<file path="src/rtl/addsub_pkg.sv">
// Shared types for the sequential add/subtract unit.
//   op_t    : operation encoding presented on the op port
//   state_t : control FSM states
package addsub_pkg;

  typedef enum logic [1:0] {
    OP_ADD = 2'b00,
    OP_SUB = 2'b01,
    OP_ADC = 2'b10,
    OP_SBB = 2'b11
  } op_t;

  typedef enum logic [1:0] {
    S_IDLE = 2'b00,
    S_BUSY = 2'b01,
    S_DONE = 2'b10
  } state_t;

endpackage

</file>
<file path="src/rtl/addsub_seq_cla_chunk.sv">
// Combinational CHUNK-bit carry-lookahead adder.
//   a, b   : chunk operands
//   cin    : carry into bit 0
//   s      : chunk sum
//   cout   : carry out of the chunk MSB
//   c_msb  : carry into the chunk MSB (feeds the overflow flag on the top chunk)
module cla_chunk #(
  parameter int CHUNK = 8
) (
  input  logic [CHUNK-1:0] a,
  input  logic [CHUNK-1:0] b,
  input  logic             cin,
  output logic [CHUNK-1:0] s,
  output logic             cout,
  output logic             c_msb
);

  logic [CHUNK-1:0] g;
  logic [CHUNK-1:0] p;
  logic [CHUNK:0]   c;

  assign g = a & b;
  assign p = a ^ b;

  // Flattened lookahead term for the carry into bit n:
  //   cin & p[0..n-1]  |  OR_j ( g[j] & p[j+1..n-1] )
  function automatic logic carry_into(input logic [CHUNK-1:0] gv,
                                      input logic [CHUNK-1:0] pv,
                                      input logic             c0,
                                      input int               n);
    logic res;
    logic prod;
    res = c0;
    for (int j = 0; j < CHUNK; j++) begin
      if (j < n) res = res & pv[j];
    end
    for (int j = 0; j < CHUNK; j++) begin
      if (j < n) begin
        prod = gv[j];
        for (int k = 0; k < CHUNK; k++) begin
          if (k > j && k < n) prod = prod & pv[k];
        end
        res = res | prod;
      end
    end
    return res;
  endfunction

  assign c[0] = cin;

  genvar gi;
  generate
    for (gi = 0; gi < CHUNK; gi++) begin : g_carry
      assign c[gi+1] = carry_into(g, p, cin, gi + 1);
    end
  endgenerate

  assign s     = p ^ c[CHUNK-1:0];
  assign cout  = c[CHUNK];
  assign c_msb = c[CHUNK-1];

endmodule

</file>
<file path="src/rtl/addsub_seq.sv">
// Multi-cycle WIDTH-bit add/subtract, CHUNK bits per cycle, with carry
// chaining across ops (ADC/SBB) and valid/ready handshakes.
//   clk, rst_n           : clock, synchronous active-low reset
//   in_valid/in_ready    : request handshake (op, a, b)
//   out_valid/out_ready  : result handshake (sum, cout, ovf, zero)
module addsub_seq
  import addsub_pkg::*;
#(
  parameter int WIDTH = 32,
  parameter int CHUNK = 8
) (
  input  logic             clk,
  input  logic             rst_n,
  input  logic             in_valid,
  output logic             in_ready,
  input  logic [1:0]       op,
  input  logic [WIDTH-1:0] a,
  input  logic [WIDTH-1:0] b,
  output logic             out_valid,
  input  logic             out_ready,
  output logic [WIDTH-1:0] sum,
  output logic             cout,
  output logic             ovf,
  output logic             zero
);

  localparam int NCHUNK = WIDTH / CHUNK;
  localparam int CNT_W  = (NCHUNK > 1) ? $clog2(NCHUNK) : 1;

  state_t            state_q, state_d;
  logic [CNT_W-1:0]  k_q, k_d;
  logic [WIDTH-1:0]  a_q, a_d;
  logic [WIDTH-1:0]  b_q, b_d;       // already inverted for SUB/SBB
  logic              carry_q, carry_d; // running inter-chunk carry
  logic [WIDTH-1:0]  acc_q, acc_d;   // private accumulator, never visible on sum
  logic              flag_q, flag_d; // stored carry for ADC/SBB
  logic [WIDTH-1:0]  sum_q, sum_d;
  logic              cout_q, cout_d;
  logic              ovf_q, ovf_d;
  logic              zero_q, zero_d;
  logic              out_valid_q, out_valid_d;
  logic              in_ready_q, in_ready_d;

  logic [CHUNK-1:0]  cla_s;
  logic              cla_cout;
  logic              cla_cmsb;

  cla_chunk #(.CHUNK(CHUNK)) u_cla (
    .a     (a_q[k_q*CHUNK +: CHUNK]),
    .b     (b_q[k_q*CHUNK +: CHUNK]),
    .cin   (carry_q),
    .s     (cla_s),
    .cout  (cla_cout),
    .c_msb (cla_cmsb)
  );

  always_comb begin
    state_d     = state_q;
    k_d         = k_q;
    a_d         = a_q;
    b_d         = b_q;
    carry_d     = carry_q;
    acc_d       = acc_q;
    flag_d      = flag_q;
    sum_d       = sum_q;
    cout_d      = cout_q;
    ovf_d       = ovf_q;
    zero_d      = zero_q;
    out_valid_d = out_valid_q;
    in_ready_d  = in_ready_q;

    case (state_q)
      S_IDLE: begin
        if (in_valid && in_ready_q) begin
          // The op only matters at capture: it selects B' and the carry-in.
          a_d   = a;
          acc_d = '0;
          k_d   = '0;
          case (op_t'(op))
            OP_ADD:  begin b_d = b;  carry_d = 1'b0;   end
            OP_SUB:  begin b_d = ~b; carry_d = 1'b1;   end
            OP_ADC:  begin b_d = b;  carry_d = flag_q; end
            default: begin b_d = ~b; carry_d = flag_q; end
          endcase
          state_d    = S_BUSY;
          in_ready_d = 1'b0;
        end
      end

      S_BUSY: begin
        acc_d[k_q*CHUNK +: CHUNK] = cla_s;
        carry_d = cla_cout;
        k_d     = k_q + 1'b1;
        if (k_q == CNT_W'(NCHUNK - 1)) begin
          k_d         = '0;
          state_d     = S_DONE;
          sum_d       = acc_d;
          cout_d      = cla_cout;
          ovf_d       = cla_cmsb ^ cla_cout;
          zero_d      = (acc_d == '0);
          flag_d      = cla_cout;
          out_valid_d = 1'b1;
        end
      end

      S_DONE: begin
        if (out_ready) begin
          state_d     = S_IDLE;
          out_valid_d = 1'b0;
          in_ready_d  = 1'b1;
        end
      end

      default: begin
        state_d     = S_IDLE;
        out_valid_d = 1'b0;
        in_ready_d  = 1'b1;
      end
    endcase
  end

  always_ff @(posedge clk) begin
    if (!rst_n) begin
      state_q     <= S_IDLE;
      k_q         <= '0;
      a_q         <= '0;
      b_q         <= '0;
      carry_q     <= 1'b0;
      acc_q       <= '0;
      flag_q      <= 1'b0;
      sum_q       <= '0;
      cout_q      <= 1'b0;
      ovf_q       <= 1'b0;
      zero_q      <= 1'b0;
      out_valid_q <= 1'b0;
      in_ready_q  <= 1'b1;
    end else begin
      state_q     <= state_d;
      k_q         <= k_d;
      a_q         <= a_d;
      b_q         <= b_d;
      carry_q     <= carry_d;
      acc_q       <= acc_d;
      flag_q      <= flag_d;
      sum_q       <= sum_d;
      cout_q      <= cout_d;
      ovf_q       <= ovf_d;
      zero_q      <= zero_d;
      out_valid_q <= out_valid_d;
      in_ready_q  <= in_ready_d;
    end
  end

  assign in_ready  = in_ready_q;
  assign out_valid = out_valid_q;
  assign sum       = sum_q;
  assign cout      = cout_q;
  assign ovf       = ovf_q;
  assign zero      = zero_q;

endmodule

</file>
<file path="config.mk">
export PLATFORM = ihp-sg13g2
export DESIGN_NAME = addsub_seq
export DESIGN_NICKNAME = d
export VERILOG_FILES = /design/src/rtl/addsub_pkg.sv /design/src/rtl/addsub_seq_cla_chunk.sv /design/src/rtl/addsub_seq.sv
export SDC_FILE = /design/constraint.sdc
export NUM_CORES = 1
export LEC_CHECK = 0
export CORE_MARGIN = 17
export CORE_UTILIZATION = 50
export CTS_CLUSTER_SIZE = 6
export DETAILED_ROUTE_END_ITERATION = 8
export DONT_BUFFER_PORTS = 1
export PLACE_DENSITY = 0.65
export SYNTH_ARGS = -nofsm -noshare
export SYNTH_HDL_FRONTEND = slang
export SYNTH_SLANG_ARGS = --single-unit
</file>
<file path="constraint.sdc">
create_clock -name clk -period 3.55 [get_ports clk]
set_input_delay 0.1775 -clock clk [delete_from_list [all_inputs] [get_ports clk]]
set_output_delay 0.1775 -clock clk [all_outputs]
set_load 0.1 [all_outputs]
</file>
==> results.json, run 1 <==
{
  "outcome": "finished, violations left",
  "violations": "fanout limit",
  "leakagePower_nw": 725.9,
  "drive_above_1_share_pct": 4.833,
  "path_cells": "buf_1 -> mux4_1 -> a22oi_1 -> nand2_2 -> a221oi_1 -> nor2_2 -> o21ai_1 -> xnor2_1 -> a22oi_1 -> nor2_1",
  "drt-wirelength-per-cell_um": 25.28,
  "insertion_delay_ns": 0.37,
  "grt_pass1_vias": 6454,
  "synth_seq_cells": 135,
  "taps": 0,
  "initial_utilization_pct": 50.96,
  "hold_end": "b_q[2]",
  "synth.most_common_cell": "nand2_1",
  "dr.pass1.iters": 5,
  "dieArea_um2": 39660,
  "ctsResizeCount": 0,
  "start_kind": "register",
  "place_area_um2": 14450,
  "die_w_um": 199.2,
  "yosys_warnings": 1,
  "fin_area_um2": 16590,
  "synth_area_um2": 13640,
  "vias": 6270,
  "cp.required_ns": 3.80,
  "intPower_mw": 3.662,
  "placedCellCount": 983,
  "tns_ns": 0,
  "metal4WireLength_um": 811,
  "overflow": 0,
  "seq_area_frac_synth_pct": 48.50,
  "yosys.area.top_type": "dfrbpq_1",
  "finalWirelength_um": 27210,
  "yosys-top-cells-count": "140 x nand2_1, 135 x dfrbpq_1, 109 x nor2_1, 86 x a21oi_1, 61 x buf_1",
  "synth_area_leaders": "dfrbpq_1 49%, nand2_1 7.5%, nor2_1 5.8%",
  "area_delta_synth_final_pct": 21.69,
  "instances_no_fill": 1076,
  "cts-buffers-inserted": 49,
  "hpwl_um": 21050,
  "worstSetupPathType": "register to register",
  "fmax_ghz": 0.3820,
  "holdCritStartpoint": "b[2]",
  "wl_metal2_um": 14590,
  "r2r_setup_slack_ns": 0.93,
  "worst-path-max-fanout": 8,
  "slowest_stage": "mux4_1",
  "clock_path_buffers": 3,
  "grt_usage_pct": 9.326,
  "cellPowerDensity_nw_per_um2": 270.0,
  "ys_types": 34,
  "wl_metal3_um": 11770,
  "grt_pass1_wl_um": 42680,
  "cpPeakStageDelay_ns": 0.41,
  "cpMostUsedCell": "a22oi_1",
  "place_congestion": 0.5173,
  "p_comb_share_pct": 9.3,
  "ios": 107,
  "num_rows": 43,
  "hold_class": "input port to register",
  "avgSynthCellArea_um2": 15.97,
  "drtAntennaViolNets": 0,
  "cp_top_family": "compound AO/OA/AOI/OAI gates",
  "core_area_um2": 26760,
  "cp-end-kind": "register",
  "max_slew_margin_pct": 77.24,
  "nets": 1141,
  "rsz0062_at_grt": "false",
  "setup_viol_count_final": 0,
  "hold_ws_ns": 0.02257,
  "ff2ff_path_depth": 10,
  "p_seq_share_pct": 48.7,
  "clockRootBuffer": "buf_8",
  "min_path_cells": 4,
  "place.port_buffers": 0,
  "p_clk_share_pct": 41.9,
  "die_y_um": 199.2,
  "peakVddDrop_mv": 7.746,
  "antenna_cells": 0,
  "period_share_pct": 73.74,
  "r2r-end": "acc_q[31]",
  "cap_violations": 0,
  "cp_num_buf_inv": 1,
  "cts_sinks": 135,
  "ys.flop_type": "dfrbpq_1",
  "tightest_slew_ns": 0.5706,
  "syn_inst": 854,
  "slew_violations": 0,
  "htreeDepth": 5,
  "finClkSkew_ns": 0.006324,
  "synth_top_area_share_pct": 48.50,
  "drt_iter0_drc": 302,
  "p_sw_uw": 816.9,
  "drc_errors": 0,
  "clkTransAtPathRegs_ns": 0.02,
  "fin_total_pwr_mw": 4.480,
  "drv_fanout": 1,
  "antenna_found_initial": 0,
  "viasPerCell": 5.827,
  "min_period_ns": 2.618,
  "final_hold_viol_count": 0,
  "reg2reg_from": "k_q[0]",
  "cts_tree": "built",
  "switching_share_pct": 18.23,
  "crit_arrival_ns": 2.86,
  "grt_max_degree": 34
}
[layer usage]
| layer | GRT usage (%) | vias up | share of wire (%) |
|---|---|---|---|
| Metal1 | - | 3326 | - |
| Metal2 | 23.32 | 2820 | 54 |
| Metal3 | 14.66 | 122 | 43 |
| Metal4 | 0.2568 | 2 | 3.0 |
| Metal5 | 0 | - | 0.096 |
[metrics by stage]
step / util [%] / setup WS (ns)
floorplan: - / 1.616
global placement: 53.99 / 1.020
detailed placement: 53.99 / 0.9400
CTS: 62.01 / 0.9218
global route: 62.01 / 0.6419
finish: 62.01 / 0.9323
[flip-flops by register name (all words and copies together), names as in the netlist]
signal     flops
sum           32
out_valid      1
carry_q        1
zero           1
state_q        2
in_ready       1
ovf            1
acc_q         29
b_q           32
k_q            2
a_q           32
cout           1
[worst max-delay path by stage]
| stage | from | endpoint | depth (start not counted) |
|---|---|---|---|
| finish | k_q[0] | acc_q[31] | 10 |
| global route | k_q[0] | sum[31] | 10 |
| CTS | k_q[0] | acc_q[31] | 10 |
| detailed placement | k_q[0] | acc_q[31] | 10 |
| global placement | k_q[0] | acc_q[31] | 10 |
| floorplan | k_q[0] | acc_q[31] | 12 |
[cell usage in the layout, fill, tap and decap left out, types with 3 or more instances in the layout]
cell           synthesis  layout
mux2_1                 5       5
buf_1                 61      66
and3_1                 5       5
nand3b_1               3       3
nor2b_1                7       7
and2_1                 8       8
buf_8                  2      33
mux4_1                16      16
nand3_1               10      10
nor2_1               109     109
dlygate4sd3_1          0      37
or3_1                  4       4
or2_1                 16      16
nand2b_1              47      47
xnor2_1               42      42
inv_1                  5      12
a21oi_1               86      86
nand2_1              140     140
nor4_1                 8       8
xor2_1                 6       6
buf_16                 2      16
nand4_1                5       5
a22oi_1               36      36
nor3_1                16      16
o21ai_1               55      55
tiehi                  1     135
a21o_1                 7       7
a221oi_1               6       6
dfrbpq_1             135     135
[power by group through the flow]
stage	combinational (mW)	clock [mW]	sequential, mW
after floorplan	0.320	0	2.18
after global placement	0.382	0	2.20
after detailed placement	0.384	0	2.20
after CTS	0.411	1.90	2.18
after global routing	0.464	1.98	2.19
final	0.419	1.88	2.18
[layout make-up]
class	count	area, µm²
Tie cell	135	979.8
Timing Repair Buffer	104	1092
Sequential cell	135	6613
Inverter	5	27.22
Clock inverter	7	38.10
Fill cell	1402	10170
Multi-Input combinational cell	641	6340
Clock buffer	49	1504
[cells by family (layout without fill, tap and decap cells)]
logic type | count (synthesis) | after routing | share of synthesized area (%)
buffers and inverters | 77 | 165 | 4.963
other | 1 | 135 | 0.05323
flip-flops | 135 | 135 | 48.50
XOR/XNOR | 48 | 48 | 5.110
AO/OA/AOI/OAI | 190 | 190 | 13.54
multiplexers | 21 | 21 | 5.136
AND/OR/NAND/NOR | 382 | 382 | 22.70
[worst min-delay path, cell delays in order]
cell and delay [ns]:
xnor2_1 0.06, nand2_1 0.05, o21ai_1 0.04, nor2_1 0.03
[repair_timing]
action,CTS,global route
hold endpoints to repair,42,0
hold buffers,37,0
setup buffers,0,0
Note: power is estimated with default switching activity, not from simulation.
==> run 2, diff against run 1 <==
- ABC_AREA: not set -> 1
- PLACE_DENSITY: 0.65 -> 0.66
- clock period: 3.55 -> 2.5 ns (I/O delays scaled with it)
==> results.json, run 2 <==
{
  "die_w_um": 195.0,
  "hold_class": "input port to register",
  "final_hold_viol_count": 9,
  "cp-end-kind": "register",
  "nets": 1225,
  "period_share_pct": 89.91,
  "min_period_ns": 2.248,
  "synth_area_um2": 12960,
  "drc_errors": 0,
  "fin_ws_ns": 0.2522,
  "synth_area_leaders": "dfrbpq_1 52%, a21oi_1 9.8%, o21ai_1 7.7%",
  "avgSynthCellArea_um2": 15.00,
  "dieArea_um2": 38020,
  "cts-buffers-inserted": 49,
  "use_metal4_pct": 0.2086,
  "p_clk_share_pct": 41.1,
  "yosys_warnings": 1,
  "yosys-top-cells-count": "140 x a21oi_1, 137 x dfrbpq_1, 110 x nand2_1, 110 x o21ai_1, 106 x inv_1",
  "seq_area_frac_synth_pct": 51.80,
  "max_slew_margin_pct": 80.09,
  "cellPowerDensity_nw_per_um2": 390.2,
  "drv_fanout": 1,
  "grt_usage_pct": 9.792,
  "drt_iter0_drc": 275,
  "synth_seq_cells": 137,
  "tns_ns": 0,
  "taps": 0,
  "intPower_mw": 5.307,
  "worst-path-max-fanout": 7,
  "grt_util_metal2_pct": 23.29,
  "yosys.area.top_type": "dfrbpq_1",
  "die_y_um": 195.0,
  "pre_cts_slack_ns": 0.2616,
  "antenna_cells": 0,
  "fmax_ghz": 0.4449,
  "place.port_buffers": 0,
  "htreeDepth": 5,
  "peakVddDrop_mv": 5.992,
  "p_comb_share_pct": 10.4,
  "busiest_layer": "Metal2",
  "drt-wirelength-per-cell_um": 24.32,
  "clockRootBuffer": "buf_8",
  "cts_sinks": 137,
  "switching_share_pct": 19.53,
  "clkTransAtPathRegs_ns": 0.03,
  "violations": "hold timing, fanout limit",
  "clock_path_buffers": 3,
  "fill_cells": 1252,
  "p_sw_mw": 1.288,
  "leakagePower_nw": 645.1,
  "cap_violations": 0,
  "synth_top_area_share_pct": 51.80,
  "ios": 107,
  "grt_max_degree": 88,
  "outcome": "finished, violations left",
  "ys_types": 28,
  "dr.pass1.iters": 4,
  "syn_inst": 864,
  "drtAntennaViolNets": 0,
  "p_seq_share_pct": 48.5,
  "finClkSkew_ns": 0.007212,
  "area_delta_synth_final_pct": 30.44,
  "hpwl_um": 19630,
  "overflow": 0,
  "grt_pass1_wl_um": 43490,
  "antenna_found_initial": 0,
  "cp.required_ns": 2.75,
  "final_cell_mix": "140 x a21oi_1, 137 x tiehi, 136 x dfrbpq_1, 115 x inv_1",
  "num_rows": 42,
  "rsz0062_at_grt": "false",
  "vias": 6372,
  "worstSetupPathType": "register to register",
  "synth.most_common_cell": "a21oi_1",
  "crit_arrival_ns": 2.49,
  "viasPerCell": 5.484,
  "ys.flop_type": "dfrbpq_1",
  "grtUsagemetal3_pct": 16.43,
  "setup_viol_count_final": 0,
  "slew_violations": 0,
  "insertion_delay_ns": 0.37,
  "start_kind": "register",
  "drive_above_1_share_pct": 7.143,
  "finalWirelength_um": 28260,
  "cts_tree": "built",
  "core_area_um2": 25450,
  "place_congestion": 0.5230,
  "hold_ws_ns": -0.02192,
  "final_common_cell": "a21oi_1",
  "initial_utilization_pct": 50.91,
  "tightest_slew_ns": 0.4992,
  "grt_pass1_vias": 6626
}
==> run 2: cell type report <==
class                   instances  area, µm²  area share [%]
clock inverters                 9      48.99          0.2898
clock buffers                  49       1504           8.899
flip-flops and latches        137       6713           39.72
repair buffers                163       1892           11.20
multi-input cells             557       5137           30.39
tie cells                     137      994.3           5.882
inverters                     110      613.3           3.628
==> run 2: critical path, stage by stage (launching register included) <==
cell	delay [ns]
dfrbpq_1	0.23
buf_1	0.13
nor2_2	0.11
buf_1	0.17
a22oi_1	0.12
and2_1	0.12
xnor2_1	0.13
nand2_1	0.06
nand2_2	0.07
nand2_2	0.04
nand2_2	0.06
nand2_2	0.04
nand2_2	0.05
nand2_2	0.05
nand3_1	0.18
nand3_1	0.10
nand2_2	0.10
nor2_1	0.08
nand2_1	0.06
nor2_1	0.06
nand3_1	0.09
a21oi_1	0.07
==> run 2: power by group through the flow <==
stage,combinational [mW],sequential (mW),clock (mW)
CTS,0.671,3.20,2.73
finish,0.686,3.20,2.71
global route,0.765,3.21,2.84
detailed placement,0.560,3.22,0
global placement,0.554,3.22,0
floorplan,0.438,3.20,0
==> run 2: stage by stage <==
stage | cells | instance area [µm²] | power, mW | util (%)
detailed placement | 1008 | 13940 | 3.783 | 54.78
global route | 1162 | 16900 | 6.815 | 66.41
CTS | 1143 | 16750 | 6.601 | 65.82
finish | 1162 | 16900 | 6.595 | 66.41
global placement | 1008 | 13940 | 3.777 | 54.78
floorplan | 1000 | 13950 | 3.641 | -
==> run 2: metal layers <==
layer   part of all wire, %  wire length [µm]  vias up
Metal1                    -                 -     3393
Metal2                   51             14310     2881
Metal3                   47             13240       96
Metal4                  2.5               704        2
Metal5                    0                 0        -
==> run 2: logic make-up (layout without fill, tap and decap cells) <==
group | count (synthesis) | after routing | share of synthesized area, %
AOI/OAI and AO/OA | 280 | 280 | 20.10
xor gates and xnor gates | 43 | 43 | 4.817
buffers and inverters | 169 | 331 | 8.514
DFF | 137 | 137 | 51.80
other | 1 | 137 | 0.05601
and+or+nand+nor | 234 | 234 | 14.72
==> run 2: what timing repair did <==
action	4_1_cts	5_1_grt
resized for setup	0	1
setup endpoints to repair	0	1
hold buffers	77	1
endpoints found under the hold margin	102	2
setup buffers	0	2
==> run 2: path summary, 6_finish.rpt <==
kind / start / to / slack [ns] / cells after the start
setup / recovery: k_q[0] / zero / 0.25 / 21
hold / removal: op[0] / b_q[25] / -0.02 / 3
setup reg to reg: k_q[0] / zero / 0.25 / 21
hold reg to reg: a_q[29] / a_q[29] / 0.29 / 2
==> run 3, diff against run 2 <==
- REMOVE_ABC_BUFFERS: not set -> 1
==> results.json, run 3 (synthesized netlist as in run 2, its figures left out) <==
{
  "multi_input_area_um2": 5137,
  "grt_pass1_vias": 6601,
  "num_rows": 42,
  "period_share_pct": 87.99,
  "dieArea_um2": 38020,
  "cts_sinks": 137,
  "cp_num_buf_inv": 2,
  "grt_usage_pct": 9.526,
  "grt_pass1_wl_um": 42610,
  "drtAntennaViolNets": 0,
  "core_area_um2": 25450,
  "peakVddDrop_mv": 26.46,
  "cp-end-kind": "register",
  "cts_tree": "built",
  "cap_violations": 0,
  "finalWirelength_um": 27350,
  "min_period_ns": 2.200,
  "cpPeakStageDelay_ns": 0.23,
  "outcome": "finished, violations left",
  "seq_area_um2": 6715,
  "max_slew_margin_pct": 80.15,
  "place.port_buffers": 0,
  "switching_share_pct": 19.30,
  "hold_ws_ns": -0.01594,
  "p_comb_share_pct": 10.8,
  "start_kind": "register",
  "overflow": 0,
  "final_common_cell": "a21oi_1",
  "drv_fanout": 1,
  "area_delta_synth_final_pct": 32.92,
  "fin_ws_ns": 0.3003,
  "leakagePower_nw": 636.3,
  "cpMostUsedCell": "nand2_2",
  "wl_metal3_um": 12080,
  "cp.required_ns": 2.75,
  "instances_no_fill": 1180,
  "fmax_ghz": 0.4546,
  "setup_viol_count_final": 0,
  "insertion_delay_ns": 0.37,
  "cp_top_family": "simple AND/OR/NAND/NOR gates",
  "hpwl_um": 18320,
  "min_path_cells": 3,
  "finClkSkew_ns": 0.009107,
  "worstSetupPathType": "register to register",
  "drt_iter0_drc": 286,
  "slew_violations": 0,
  "rsz0062_at_grt": "false",
  "fill_cells": 1227,
  "drive_above_1_share_pct": 7.627,
  "nets": 1243,
  "antenna_found_initial": 0,
  "wl_metal2_um": 14850,
  "slowest_stage": "dfrbpq_2",
  "clkTransAtPathRegs_ns": 0.03,
  "clockRootBuffer": "buf_8",
  "taps": 0,
  "violations": "hold timing, fanout limit",
  "p_sw_mw": 1.277,
  "fin_total_pwr_mw": 6.617,
  "clock_path_buffers": 3,
  "final_cell_mix": "140 x a21oi_1, 137 x tiehi, 135 x dfrbpq_1, 115 x inv_1",
  "placedCellCount": 1010,
  "p_clk_share_pct": 41.0,
  "worst-path-max-fanout": 8,
  "metal4WireLength_um": 417,
  "die_w_um": 195.0,
  "drt-wirelength-per-cell_um": 23.17,
  "vias": 6380,
  "place_congestion": 0.5328,
  "ios": 107,
  "ff2ff_path_depth": 19,
  "intPower_mw": 5.339,
  "cts-buffers-inserted": 49,
  "cellPowerDensity_nw_per_um2": 384.2,
  "antenna_cells": 0,
  "htreeDepth": 5,
  "die_y_um": 195.0,
  "hold_class": "input port to register",
  "path_cells": "nor2_2 -> buf_1 -> buf_2 -> a22oi_1 -> and2_1 -> xnor2_1 -> nand2_2 -> nand2_2 -> nand2_2 -> nand2_2 -> nand2_2 -> nand3_1 -> nand3_1 -> nand2_2 -> nor2_1 -> nand2_1 -> nor2_1 -> nand3_1 -> a21oi_1",
  "tightest_slew_ns": 0.4977,
  "crit_arrival_ns": 2.44,
  "cp.depth": 19,
  "viasPerCell": 5.407,
  "final_hold_viol_count": 10,
  "dr.pass1.iters": 4,
  "initial_utilization_pct": 50.91,
  "drc_errors": 0,
  "grt_max_degree": 74,
  "pre_cts_slack_ns": 0.08538,
  "p_seq_share_pct": 48.3
}
-- run 3: worst min-delay path, delay by kind of cell --
family,cells,cell delay (ns)
xor gates and xnor gates,1,0.06
AOI/OAI and AO/OA,2,0.13
-- run 3: power by group through the flow --
stage                     Clock, mW  Combinational [mW]  Sequential, mW
after floorplan                   0               0.396            3.21
after global placement            0               0.551            3.22
after detailed placement          0               0.559            3.22
after CTS                      2.73               0.695            3.19
after global routing           2.84               0.798            3.20
final                          2.71               0.713            3.19
-- run 3: area by class of cell --
type,instances,area share [%]
Sequential cell,137,38.99
Multi-Input combinational cell,557,29.82
Inverter,110,3.561
Timing Repair Buffer,181,12.84
Clock inverter,9,0.2844
Tie cell,137,5.773
Clock buffer,49,8.733
-- run 3: worst paths after layout --
| kind | from | endpoint | slack [ns] |
|---|---|---|---|
| max | k_q[1] | zero | 0.30 |
| min | op[0] | b_q[27] | -0.02 |
| max reg2reg | k_q[1] | zero | 0.30 |
| min reg2reg | a_q[6] | a_q[6] | 0.29 |
-- run 3: routing by layer --
layer / part of all wire [%] / vias to the layer above / GRT usage (%)
Metal1: - / 3438 / -
Metal3: 44 / 87 / 15.20
Metal2: 54 / 2855 / 23.88
Metal5: 0 / - / 0
Metal4: 1.5 / 0 / 0
-- run 3: what timing repair did --
item | CTS | global route
setup buffers | 0 | 2
resized for setup | 0 | 8
endpoints found under the hold margin | 99 | 0
setup endpoints to repair | 0 | 1
hold buffers | 97 | 0
-- run 3: metrics by stage --
step / setup TNS, ns / utilization, % / instance area (µm²)
after floorplan: -39.32 / - / 13460
after global placement: 0 / 54.84 / 13960
after detailed placement: 0 / 54.84 / 13960
after CTS: 0 / 67.17 / 17100
after global routing: 0 / 67.67 / 17220
final: 0 / 67.67 / 17220
